--- src/rtl/oam_dma_pkg.sv ---
// oam_dma_pkg: shared widths, bus addresses and FSM encoding for the sprite DMA
package oam_dma_pkg;
  localparam int ADDR_WIDTH = 16;
  localparam int REG_WIDTH = 8;
  localparam logic [ADDR_WIDTH-1:0] OAM_DMA_TRIGGER = 16'h4014;
  localparam logic [ADDR_WIDTH-1:0] OAM_DATA = 16'h2004;
  typedef enum logic [2:0] {IDLE, HALT, ALIGN, READ, WRITE} state_e;
endpackage

--- src/rtl/oam_dma_if.sv ---
// oam_dma_if: CPU snoop and memory-side bus of the sprite DMA; slave is the DMA view
interface oam_dma_if;
  import oam_dma_pkg::*;
  logic cpu_we;
  logic [ADDR_WIDTH-1:0] cpu_addr;
  logic [REG_WIDTH-1:0] cpu_din;
  logic cpu_rdy;
  logic dma_busy;
  logic [ADDR_WIDTH-1:0] mem_addr;
  logic mem_we;
  logic [REG_WIDTH-1:0] mem_din;
  logic [REG_WIDTH-1:0] mem_dout;
  modport slave (
    input cpu_we, cpu_addr, cpu_din, mem_dout,
    output cpu_rdy, dma_busy, mem_addr, mem_we, mem_din
  );
  modport master (
    output cpu_we, cpu_addr, cpu_din, mem_dout,
    input cpu_rdy, dma_busy, mem_addr, mem_we, mem_din
  );
endinterface

--- src/rtl/oam_dma.sv ---
// oam_dma: sprite DMA copying page {P,00..FF} to the OAM data port; OAM_DMA_ODD_ALIGN_EN adds an align cycle on odd parity
module oam_dma
  import oam_dma_pkg::*;
#(
  parameter logic [ADDR_WIDTH-1:0] TRIGGER_ADDR = OAM_DMA_TRIGGER,
  parameter logic [ADDR_WIDTH-1:0] OAM_DATA_ADDR = OAM_DATA
) (
  input logic clk,
  input logic reset_n,
  oam_dma_if.slave bus
);
  state_e state_q, state_d;
  logic [REG_WIDTH-1:0] page_q, page_d, idx_q, idx_d;
  logic trig;
  state_e halt_next;
  assign trig = bus.cpu_we && (bus.cpu_addr == TRIGGER_ADDR);
`ifdef OAM_DMA_ODD_ALIGN_EN
  logic parity_q, parity_d;
  assign parity_d = ~parity_q;
  assign halt_next = parity_q ? ALIGN : READ;
  // free-running get/put parity, counted from reset
  always_ff @(posedge clk or negedge reset_n)
    if (!reset_n) parity_q <= 1'b0;
    else parity_q <= parity_d;
`else
  assign halt_next = READ;
`endif
  // state, page and byte index registers; reset aborts any transfer at once
  always_ff @(posedge clk or negedge reset_n)
    if (!reset_n) begin
      state_q <= IDLE;
      page_q <= '0;
      idx_q <= '0;
    end else begin
      state_q <= state_d;
      page_q <= page_d;
      idx_q <= idx_d;
    end
  // next state and bus outputs; WRITE forwards the byte read in the previous READ
  always_comb begin
    state_d = state_q;
    page_d = page_q;
    idx_d = idx_q;
    bus.cpu_rdy = 1'b0;
    bus.dma_busy = 1'b1;
    bus.mem_addr = '0;
    bus.mem_we = 1'b0;
    bus.mem_din = '0;
    case (state_q)
      IDLE: begin
        bus.cpu_rdy = 1'b1;
        bus.dma_busy = 1'b0;
        if (trig) begin
          state_d = HALT;
          page_d = bus.cpu_din;
          idx_d = '0;
        end
      end
      HALT: state_d = halt_next;
`ifdef OAM_DMA_ODD_ALIGN_EN
      ALIGN: state_d = READ;
`endif
      READ: begin
        bus.mem_addr = {page_q, idx_q};
        state_d = WRITE;
      end
      WRITE: begin
        bus.mem_addr = OAM_DATA_ADDR;
        bus.mem_we = 1'b1;
        bus.mem_din = bus.mem_dout;
        idx_d = idx_q + 1'b1;
        state_d = (idx_q == 8'hFF) ? IDLE : READ;
      end
      default: state_d = IDLE;
    endcase
  end
endmodule
--- src/flat_wrapper.sv ---
// flat-port wrapper written by rule: the top's interface ports become plain ports
module oam_dma_flat import oam_dma_pkg::*;
#(
  parameter logic [ADDR_WIDTH-1:0] TRIGGER_ADDR = OAM_DMA_TRIGGER,
  parameter logic [ADDR_WIDTH-1:0] OAM_DATA_ADDR = OAM_DATA
)
  (clk, reset_n, bus_cpu_we, bus_cpu_addr, bus_cpu_din, bus_mem_dout, bus_cpu_rdy, bus_dma_busy, bus_mem_addr, bus_mem_we, bus_mem_din);
  oam_dma_if bus_i ();
  input logic clk;
  input logic reset_n;
  input wire logic [$bits(bus_i.cpu_we)-1:0] bus_cpu_we;
  input wire logic [$bits(bus_i.cpu_addr)-1:0] bus_cpu_addr;
  input wire logic [$bits(bus_i.cpu_din)-1:0] bus_cpu_din;
  input wire logic [$bits(bus_i.mem_dout)-1:0] bus_mem_dout;
  output wire logic [$bits(bus_i.cpu_rdy)-1:0] bus_cpu_rdy;
  output wire logic [$bits(bus_i.dma_busy)-1:0] bus_dma_busy;
  output wire logic [$bits(bus_i.mem_addr)-1:0] bus_mem_addr;
  output wire logic [$bits(bus_i.mem_we)-1:0] bus_mem_we;
  output wire logic [$bits(bus_i.mem_din)-1:0] bus_mem_din;
  assign bus_i.cpu_we = bus_cpu_we;
  assign bus_i.cpu_addr = bus_cpu_addr;
  assign bus_i.cpu_din = bus_cpu_din;
  assign bus_i.mem_dout = bus_mem_dout;
  assign bus_cpu_rdy = bus_i.cpu_rdy;
  assign bus_dma_busy = bus_i.dma_busy;
  assign bus_mem_addr = bus_i.mem_addr;
  assign bus_mem_we = bus_i.mem_we;
  assign bus_mem_din = bus_i.mem_din;
  oam_dma #(.TRIGGER_ADDR(TRIGGER_ADDR), .OAM_DATA_ADDR(OAM_DATA_ADDR)) u_core (.clk(clk), .reset_n(reset_n), .bus(bus_i));
endmodule
--- config.mk ---
export PLATFORM = asap7
export DESIGN_NAME = oam_dma_flat
export DESIGN_NICKNAME = d
export VERILOG_FILES = /design/src/rtl/oam_dma_pkg.sv /design/src/rtl/oam_dma_if.sv /design/src/rtl/oam_dma.sv /design/src/flat_wrapper.sv
export SDC_FILE = /design/constraint.sdc
export NUM_CORES = 1
export LEC_CHECK = 0
export BUFFER_PORTS_ARGS = -buffer_cell BUFx2_ASAP7_75t_R
export CAP_MARGIN = 20
export CELL_PAD_IN_SITES_DETAIL_PLACEMENT = 0
export CELL_PAD_IN_SITES_GLOBAL_PLACEMENT = 1
export CORE_UTILIZATION = 37
export CORNER = TC
export DETAILED_ROUTE_END_ITERATION = 10
export PLACE_DENSITY = 0.86
export SYNTH_ARGS = -nofsm -noshare
export SYNTH_HDL_FRONTEND = slang
export SYNTH_SLANG_ARGS = --single-unit
--- constraint.sdc ---
# times in ps, capacitances in fF
create_clock -name clk -period 273 [get_ports clk]
set_input_delay 40.95 -clock clk [delete_from_list [all_inputs] [get_ports clk]]
set_output_delay 40.95 -clock clk [all_outputs]
set_load 3 [all_outputs]
==> summary.md, run 1 <==
| Metric | Value |
|---|---|
| Status | finished with violations |
| Failing checks | negative setup slack |
| Post-detail-place hpwl | 371 um |
| Core outline area | 51.2 um^2 |
| Power Density | 12,100 nW/um^2 |
| Worst slew pin tran | 88.7 ps |
| WS Path Type | flip-flop to output pin |
| Worst flop-to-flop path endpoint | u_core.idx_q[4] |
| Ant. Diodes | 0 |
| Hold Fails Final Rpt | 0 |
| Max-cap viol count | 0 |
| Final Util | 56.4% |
| Port bufs | 61 |
| Chip Height | 9.34 um |
| First-pass iteration count of the detailed router | 2 |
| Leak | 0.0246 uW |
| DR DRC count | 0 |
| Worst Setup Start Kind | flip-flop |
| CTS buffer count | 3 |
| Final WL | 466 um |
| Final setup fails | 15 |
| Synthesized-area fraction occupied by adder cells | 0% |
| Reg2reg path depth | 5 |
| Final ANT Viol Nets | 0 |
| Gpl congestion | 0.508 |
| Clock sink total | 19 |
| Htree depth | 1 |
| Max stage delay on crit path | 71 ps |
| IO Count | 62 |
| Max Freq | 3.58 GHz |
| Xor-xnor portion of the synthesized cell area | 0% |
| Crit path capture type | output pin |
| Design area | 28.9 um^2 |
| Syn Inst Count | 159 |
| Final clock period utilization by the worst path | 102% |
| GRT Total Usage | 6.54% |
| Hold crit path type | input pin to async pin |
| FFs w/ async S/R, synth | 100% |
| Flops & latches, synth | 19 |
| Row count | 26 |
| Fin. max-slew vios | 0 |
| Worst-path fanout max | 7 |
| Hold_ws | 12.0 ps |
| Total gr overflow | 0 |
| Area grow syn2layout | 44.8% |
| Final WS setup | -6.38 ps |
| Seq/Total Area, Yosys | 36.1% |
| Synth warn | 1 |
| DP Area | 26.8 um^2 |
| Skew final | 3.98 ps |
| Die footprint | 87.3 um^2 |
| Slew margin rel. | 72.3% |
| Post-DR wirelength/cell | 1.54 um |
| Minimum clock period | 279 ps |
| Vias in the first global route | 1,687 |
| Die W | 9.34 um |
| Netlist Area Pre-Place | 19.9 um^2 |
| TritonCTS clock tree | built |
| Largest net degree at the start of global routing | 20 |
| First-pass GRT wire length | 739 um |
| Beginning of the critical path | u_core.state_q[2] |
| Worst VDD drop | 0.00317 V |
| Mean Syn Cell Area | 0.125 um^2 |
| Setup slack, reg-to-reg | 30 ps |
| Compound-gate portion of the synthesized area | 18.1% |
| Vias per inst | 5.94 |
| Distinct cell type count of the synthesized netlist | 25 |
| CP required | 232 ps |
| Cells along the critical path | INVx2 > OR3x2 > BUFx6f > NOR2x1 > BUFx3 |
| RSZ-0062 raised after global routing | yes |
| Main combinational cell family by area after synthesis | simple AND/OR/NAND/NOR gates |
| Simple-gate area share of the yosys netlist | 35.0% |
| Vias | 1,799 |
| Clk buf depth | 2 |
| CP Data Arrival Time | 238 ps |
| Worst path slowest cell | DFFASRHQNx1 |
| Initial Util | 39.0% |
| Skew-Pair Late Insertion Delay | 47 ps |
| Dominant synthesized flop cell | DFFASRHQNx1 |
| Nets | 287 |
| Root buffer cell | BUFx2 |
| Initial DRC Count | 38 |
| RR Startpoint | u_core.idx_q[0] |
| Share of cells above drive strength 1 | 44.2% |
| Clock transition at path regs | 34 ps |
## cell type report
cell class              instances  area [um^2]
clock buffers                   4        0.423
fillers                       291         22.3
inverters                      29         1.33
multi-input cells             100         10.8
flip-flops and latches         19         7.20
well taps                      52         1.52
tie cells                      19        0.831
repair buffers                 80         6.74
## cell families (layout without fill, tap and decap cells)
logic type | count (synthesis) | after routing
flip-flops | 19 | 19
buffers and inverters | 39 | 113
other | 1 | 19
AO/OA/AOI/OAI | 29 | 29
AND/OR/NAND/NOR | 71 | 71
## placed cells by master, fill, tap and decap left out, types with 2 or more instances in the layout
cell type,n
OR4x1,7
AO21x1,10
INVx2,2
INVx1,26
BUFx4f,2
NOR2x1,17
BUFx6f,6
AND2x2,4
OA21x2,8
AO31x2,3
AOI21x1,3
NOR3x1,3
TIEHIx1,19
AND3x1,11
OR3x1,4
DFFASRHQNx1,19
BUFx3,26
OR5x1,10
AND5x1,3
OA31x2,2
AND4x1,5
NAND2x1,2
NOR2x2,3
BUFx2,49
## cells in the mapped netlist (all sizes together), types with 2 or more instances
master / number / area [um^2]
INV: 29 / 1.28
NOR2: 20 / 1.75
DFFASRHQN: 19 / 7.20
AND3: 11 / 0.962
AO21: 10 / 0.875
BUF: 10 / 0.816
OR5: 10 / 1.17
OA21: 8 / 0.816
OR4: 7 / 0.714
AND4: 5 / 0.510
OR3: 5 / 0.437
AND2: 4 / 0.350
AND5: 3 / 0.350
AO31: 3 / 0.700
AOI21: 3 / 0.350
NAND2: 3 / 0.262
NOR3: 3 / 0.481
OA31: 2 / 0.437
## critical path, delay by kind of cell, from the launching register on
family	cells	cell delay (ps)
buf+inv	3	62
flops	1	71
simple gates	2	56
## repair_timing
action                                  CTS  global route
setup buffers                             5             1
hold endpoints to repair                 15             0
cloned                                    1             0
pin swaps                                 3             1
hold buffers                              1             0
resized for setup                        30             7
endpoints found under the setup margin   24            25
## how the worst max path moves through the flow
stage	end	slack (ps)	cells after the start
after floorplan	bus_mem_addr[10]	9	5
after global placement	u_core.idx_q[1]	17	5
after detailed placement	u_core.idx_q[4]	16	5
after CTS	bus_mem_addr[5]	-10	5
after global routing	bus_mem_addr[10]	-14	5
final	bus_mem_addr[5]	-6	5
## per-stage QoR
stage	instances	total power (uW)	worst slack, ps	setup TNS (ps)
floorplan	177	209	9.19	0
global placement	291	262	16.8	0
detailed placement	291	263	15.9	0
CTS	302	342	-9.51	-107
global route	303	361	-14.4	-255
finish	303	349	-6.38	-74.9
## sequential cells by signal (all words and copies together), names as in the netlist
signal          flops
u_core.idx_q        8
u_core.state_q      3
u_core.page_q       8
## layer usage
metal / routed length (um) / vias to the layer above / global-route usage, % / share of wire, %
M1: - / 722 / - / -
M2: 163 / 928 / 12.9 / 35
M3: 220 / 113 / 13.1 / 47
M4: 54 / 36 / 2.77 / 12
M5: 28 / 0 / 3.23 / 6.0
M6: 0 / 0 / 0 / 0
M7: 0 / - / 0 / 0
## where the power goes
group	switching (uW)	internal [uW]
Clock	26.8	26.7
Combinational	120	97.2
Sequential	7.68	70.7
Total	154	195
Power figures use the tool's default switching activity.
==> run 2, diff against run 1 <==
Settings changed: GPL_TIMING_DRIVEN set to 0.
==> run 2 against run 1 <==
- the flow still finishes with violations (negative setup slack)
- final area up 5.0%
- combinational power is 5% higher
- worst setup slack worse by 12 ps
- critical path depth up 1
- worst hold slack improved by 2.3 ps
- highest routed layer unchanged
==> summary.md, run 2 (synthesized netlist as in run 1, its figures left out) <==
| Metric | Value |
|---|---|
| WS Path Type | flip-flop to output pin |
| Worst path bufs/invs | 4 |
| Final ANT Viol Nets | 0 |
| Root buffer cell | BUFx2 |
| Vias | 1,818 |
| Slew margin rel. | 73.2% |
| Fin. max-slew vios | 0 |
| RSZ-0062 raised after global routing | yes |
| Clock sink total | 19 |
| Minimum clock period | 291 ps |
| Worst-path fanout max | 5 |
| CP Data Arrival Time | 250 ps |
| Nets | 291 |
| Vias per inst | 5.92 |
| First-pass GRT wire length | 760 um |
| Failing checks | negative setup slack |
| Die footprint | 87.3 um^2 |
| Largest net degree at the start of global routing | 20 |
| Vias in the first global route | 1,683 |
| Final clock period utilization by the worst path | 107% |
| Final setup fails | 16 |
| Placed insts | 290 |
| CP required | 232 ps |
| Clock transition at path regs | 34 ps |
| Core outline area | 51.2 um^2 |
| Final Util | 59.3% |
| Gpl congestion | 0.504 |
| Cells along the critical path | BUFx3 > OR3x1 > BUFx6f > BUFx12f > NOR2x2 > BUFx6f |
| Status | finished with violations |
| Top flop regs | u_core.idx_q (8), u_core.page_q (8), u_core.state_q (3) |
| Top Family by Delay on Critical Path | buffers and inverters |
| Chip Height | 9.34 um |
| Most frequent cells in the layout | BUFx2 (53), INVx1 (26), DFFASRHQNx1 (19), TIEHIx1 (19), BUFx3 (18) |
| Most common cell after layout, fill and taps aside | BUFx2 |
| First-pass iteration count of the detailed router | 2 |
| Port bufs | 61 |
| Die W | 9.34 um |
| DR DRC count | 0 |
| Area grow syn2layout | 52.1% |
| Worst path slowest cell | DFFASRHQNx1 |
| Initial Util | 39.0% |
| TritonCTS clock tree | built |
| Worst Setup Start Kind | flip-flop |
| Final WL | 471 um |
| Max stage delay on crit path | 66 ps |
| Top cell by count, worst path | BUFx6f |
| Share of cells above drive strength 1 | 47.8% |
| Row count | 26 |
| Crit path capture type | output pin |
| Hold crit path type | input pin to async pin |
| Post-detail-place hpwl | 365 um |
| Worst VDD drop | 0.00309 V |
| Max Freq | 3.44 GHz |
| Hold Fails Final Rpt | 0 |
| Total gr overflow | 0 |
| Clk buf depth | 2 |
| Max-cap viol count | 0 |
| Number of cells in the finished layout apart from fillers | 307 |
| Leak | 0.0280 uW |
| IO Count | 62 |
| Worst slew pin tran | 85.9 ps |
| Post-DR wirelength/cell | 1.53 um |
| Power Density | 11,500 nW/um^2 |
| CTS buffer count | 3 |
| Skew-Pair Late Insertion Delay | 47 ps |
| Htree depth | 1 |
| GRT Total Usage | 6.75% |
| Initial DRC Count | 15 |
| Ant. Diodes | 0 |
| Final WS setup | -17.9 ps |
| Skew final | 4.41 ps |
-- run 2: area by class of cell --
class	count	area [um^2]
well taps	52	1.52
tie cells	19	0.831
flip-flops and latches	19	7.20
multi-input cells	100	11.3
clock buffers	4	0.292
plain buffers	9	1.04
fillers	287	20.8
repair buffers	75	6.82
inverters	29	1.33
-- run 2: layer usage --
metal,vias up,GRT usage [%],wire (um)
M2,954,14.4,175
M4,34,2.67,44
M5,0,3.52,31
M6,0,0,0
M3,100,12.6,219
M7,-,0,0
M1,730,-,-
-- run 2: power breakdown --
part / internal, uW / switching (uW) / leakage, uW
logic: 104 / 123 / 0.0249
clock network: 15.0 / 25.9 / 0.000273
registers: 70.8 / 11.2 / 0.00279
total: 190 / 160 / 0.0280
-- run 2: timing repair --
action / in CTS / in global routing
hold buffers: 0 / 1
endpoints found under the hold margin: 0 / 9
endpoints found under the setup margin: 26 / 26
cloned: 1 / 0
resized for setup: 42 / 13
pin swaps: 1 / 1
setup buffers: 6 / 6
-- run 2: final timing paths --
kind,depth (start not counted),to,slack (ps),startpoint
hold / removal,2,u_core.idx_q[4],14,reset_n
max in group asynchronous,2,u_core.page_q[0],234,reset_n
hold reg to reg,2,u_core.page_q[5],72,u_core.page_q[5]
setup / recovery,6,bus_mem_addr[7],-18,u_core.state_q[1]
setup reg to reg,4,u_core.idx_q[7],10,u_core.idx_q[1]
min in group clk,4,u_core.state_q[0],40,bus_cpu_addr[15]
-- run 2: per-stage QoR --
stage / instance area, um^2 / hold WS [ps] / setup slack (ps) / total power [uW] / TNS (ps)
floorplan: 20.7 / 19.8 / 9.19 / 209 / 0
global placement: 26.7 / 55.6 / -28.2 / 252 / -269
detailed placement: 26.7 / 56.0 / -30.6 / 252 / -299
CTS: 29.0 / 0.0311 / -18.2 / 332 / -204
global route: 30.3 / 12.9 / -29.1 / 363 / -478
finish: 30.3 / 14.4 / -17.9 / 349 / -238
==> run 3, diff against run 2 <==
Settings changed: CORE_ASPECT_RATIO set to 1.1, MAX_ROUTING_LAYER set to M5.
==> run 3 against run 2 <==
- the flow still finishes with violations (negative setup slack)
- clock power is 3% lower
- clock skew shrank 0.62 ps
- total power down 6.9%
- sequential power is 2% higher
- combinational power is 11% lower
- non-clock buffer count decreased by 4
- routed wire length decreased by 0.64%
- critical path type unchanged
- critical endpoint is now bus_mem_addr[2]
- largest power group unchanged
==> summary.md, run 3 (synthesized netlist as in run 1, its figures left out) <==
| Metric | Value |
|---|---|
| GRT Total Usage | 8.73% |
| Final clock period utilization by the worst path | 105% |
| Max stage delay on crit path | 70 ps |
| Final ANT Viol Nets | 0 |
| Clock transition at path regs | 33 ps |
| Setup TNS | -179 ps |
| IO Count | 62 |
| Max Freq | 3.50 GHz |
| Placed insts | 294 |
| Vias | 1,789 |
| Skew-Pair Late Insertion Delay | 45 ps |
| Most frequent cells in the layout | BUFx2 (57), INVx1 (26), BUFx3 (19), DFFASRHQNx1 (19), TIEHIx1 (19) |
| Number of cells in the finished layout apart from fillers | 307 |
| Leak | 0.0243 uW |
| RSZ-0062 raised after global routing | yes |
| Status | finished with violations |
| Worst path slowest cell | DFFASRHQNx1 |
| First-pass iteration count of the detailed router | 3 |
| Root buffer cell | BUFx2 |
| Clk buf depth | 2 |
| Final WS setup | -12.9 ps |
| Post-detail-place hpwl | 363 um |
| Vias in the first global route | 1,819 |
| CTS buffer count | 3 |
| CP required | 232 ps |
| Worst Setup Start Kind | flip-flop |
| Initial Util | 37.9% |
| Failing checks | negative setup slack |
| Max-cap viol count | 0 |
| Port bufs | 61 |
| Slew margin rel. | 73.7% |
| Area grow syn2layout | 44.2% |
| Final Util | 54.6% |
| Top flop regs | u_core.idx_q (8), u_core.page_q (8), u_core.state_q (3) |
| CP Data Arrival Time | 245 ps |
| Worst VDD drop | 0.00251 V |
| Worst-path fanout max | 10 |
| Initial DRC Count | 8 |
| Nets | 287 |
| Largest net degree at the start of global routing | 20 |
| Row count | 28 |
| Final WL | 468 um |
| WL M3 | 234 um |
| Total gr overflow | 0 |
| Die W | 9 um |
| Hold Fails Final Rpt | 0 |
| Clock sink total | 19 |
| Worst slew pin tran | 84.2 ps |
| Hold crit path type | input pin to async pin |
| Crit path capture type | output pin |
| Cells along the critical path | AND2x2 > NAND2x2 > INVx3 > AO21x1 > BUFx2 |
| Most common cell after layout, fill and taps aside | BUFx2 |
| Vias per inst | 5.83 |
| Fin. max-slew vios | 0 |
| WL M2 | 167 um |
| Share of cells above drive strength 1 | 43.4% |
| Skew final | 3.79 ps |
| Htree depth | 1 |
| Gpl congestion | 0.561 |
| Ant. Diodes | 0 |
| Post-DR wirelength/cell | 1.52 um |
| Core outline area | 52.7 um^2 |
| Chip Height | 9.70 um |
| Final setup fails | 25 |
| Hold_ws | 14.9 ps |
| Die footprint | 87.3 um^2 |
| WS Path Type | flip-flop to output pin |
| DR DRC count | 0 |
| First-pass GRT wire length | 771 um |
| Minimum clock period | 286 ps |
| Power Density | 11,300 nW/um^2 |
| TritonCTS clock tree | built |
| DR WL M4 | 34 um |
[run 3: cell types whose count changed in the layout (fill, tap and decap cells not counted), sizes merged]
cell / change
BUF: -4
[run 3: power breakdown]
| part | leakage (uW) | internal, uW | total [uW] | switching (uW) |
|---|---|---|---|---|
| clock | 0.000273 | 15.0 | 39.8 | 24.8 |
| combinational | 0.0213 | 88.8 | 202 | 113 |
| sequential | 0.00279 | 70.8 | 83.3 | 12.4 |
| total | 0.0243 | 175 | 325 | 151 |
[run 3: worst max-delay path: cells and delay by family (launching register included)]
family | cells | cell delay [ps]
flip-flops | 1 | 70
AO/OA/AOI/OAI | 1 | 27
buffers and inverters | 2 | 42
AND/OR/NAND/NOR | 2 | 59
[run 3: per-stage QoR]
| step | setup slack [ps] | total power [uW] | cell area (um^2) |
|---|---|---|---|
| 2_1_floorplan | 9.19 | 209 | 20.7 |
| 3_3_place_gp | -28.6 | 251 | 26.8 |
| 3_5_place_dp | -27.2 | 252 | 26.8 |
| 4_1_cts | -11.5 | 323 | 28.5 |
| 5_1_grt | -21.4 | 338 | 28.8 |
| 6_report | -12.9 | 325 | 28.8 |
[run 3: area by class of cell]
cell class / count / area, um^2
inverters: 29 / 1.33
flip-flops and latches: 19 / 7.20
clock buffers: 4 / 0.292
fillers: 310 / 23.9
plain buffers: 10 / 0.977
well taps: 56 / 1.63
multi-input cells: 100 / 10.8
tie cells: 19 / 0.831
repair buffers: 70 / 5.72
[run 3: final timing paths]
path / from / cells past startpoint / slack [ps] / to
worst max-delay path: u_core.state_q[0] / 5 / -13 / bus_mem_addr[2]
worst min-delay path: reset_n / 2 / 15 / u_core.page_q[2]
worst max register to register: u_core.idx_q[1] / 4 / 9 / u_core.idx_q[7]
worst min register to register: u_core.page_q[5] / 2 / 70 / u_core.page_q[5]
max in group asynchronous: reset_n / 2 / 234 / u_core.page_q[7]
min in group clk: bus_cpu_addr[15] / 4 / 41 / u_core.state_q[0]
[run 3: layer usage]
| layer | up-vias | track usage, % | part of all wire (%) |
|---|---|---|---|
| M1 | 722 | - | - |
| M2 | 933 | 13.7 | 36 |
| M3 | 98 | 13.7 | 50 |
| M4 | 36 | 1.93 | 7.3 |
| M5 | 0 | 3.29 | 6.6 |
| M6 | 0 | - | 0 |
| M7 | - | - | 0 |
[run 3: repair_timing]
item | in CTS | in global routing
setup buffers | 7 | 0
resized for setup | 28 | 4
pin swaps | 1 | 0
endpoints found under the hold margin | 4 | 0
hold buffers | 1 | 0
gates cloned | 1 | 0
setup endpoints to repair | 26 | 25
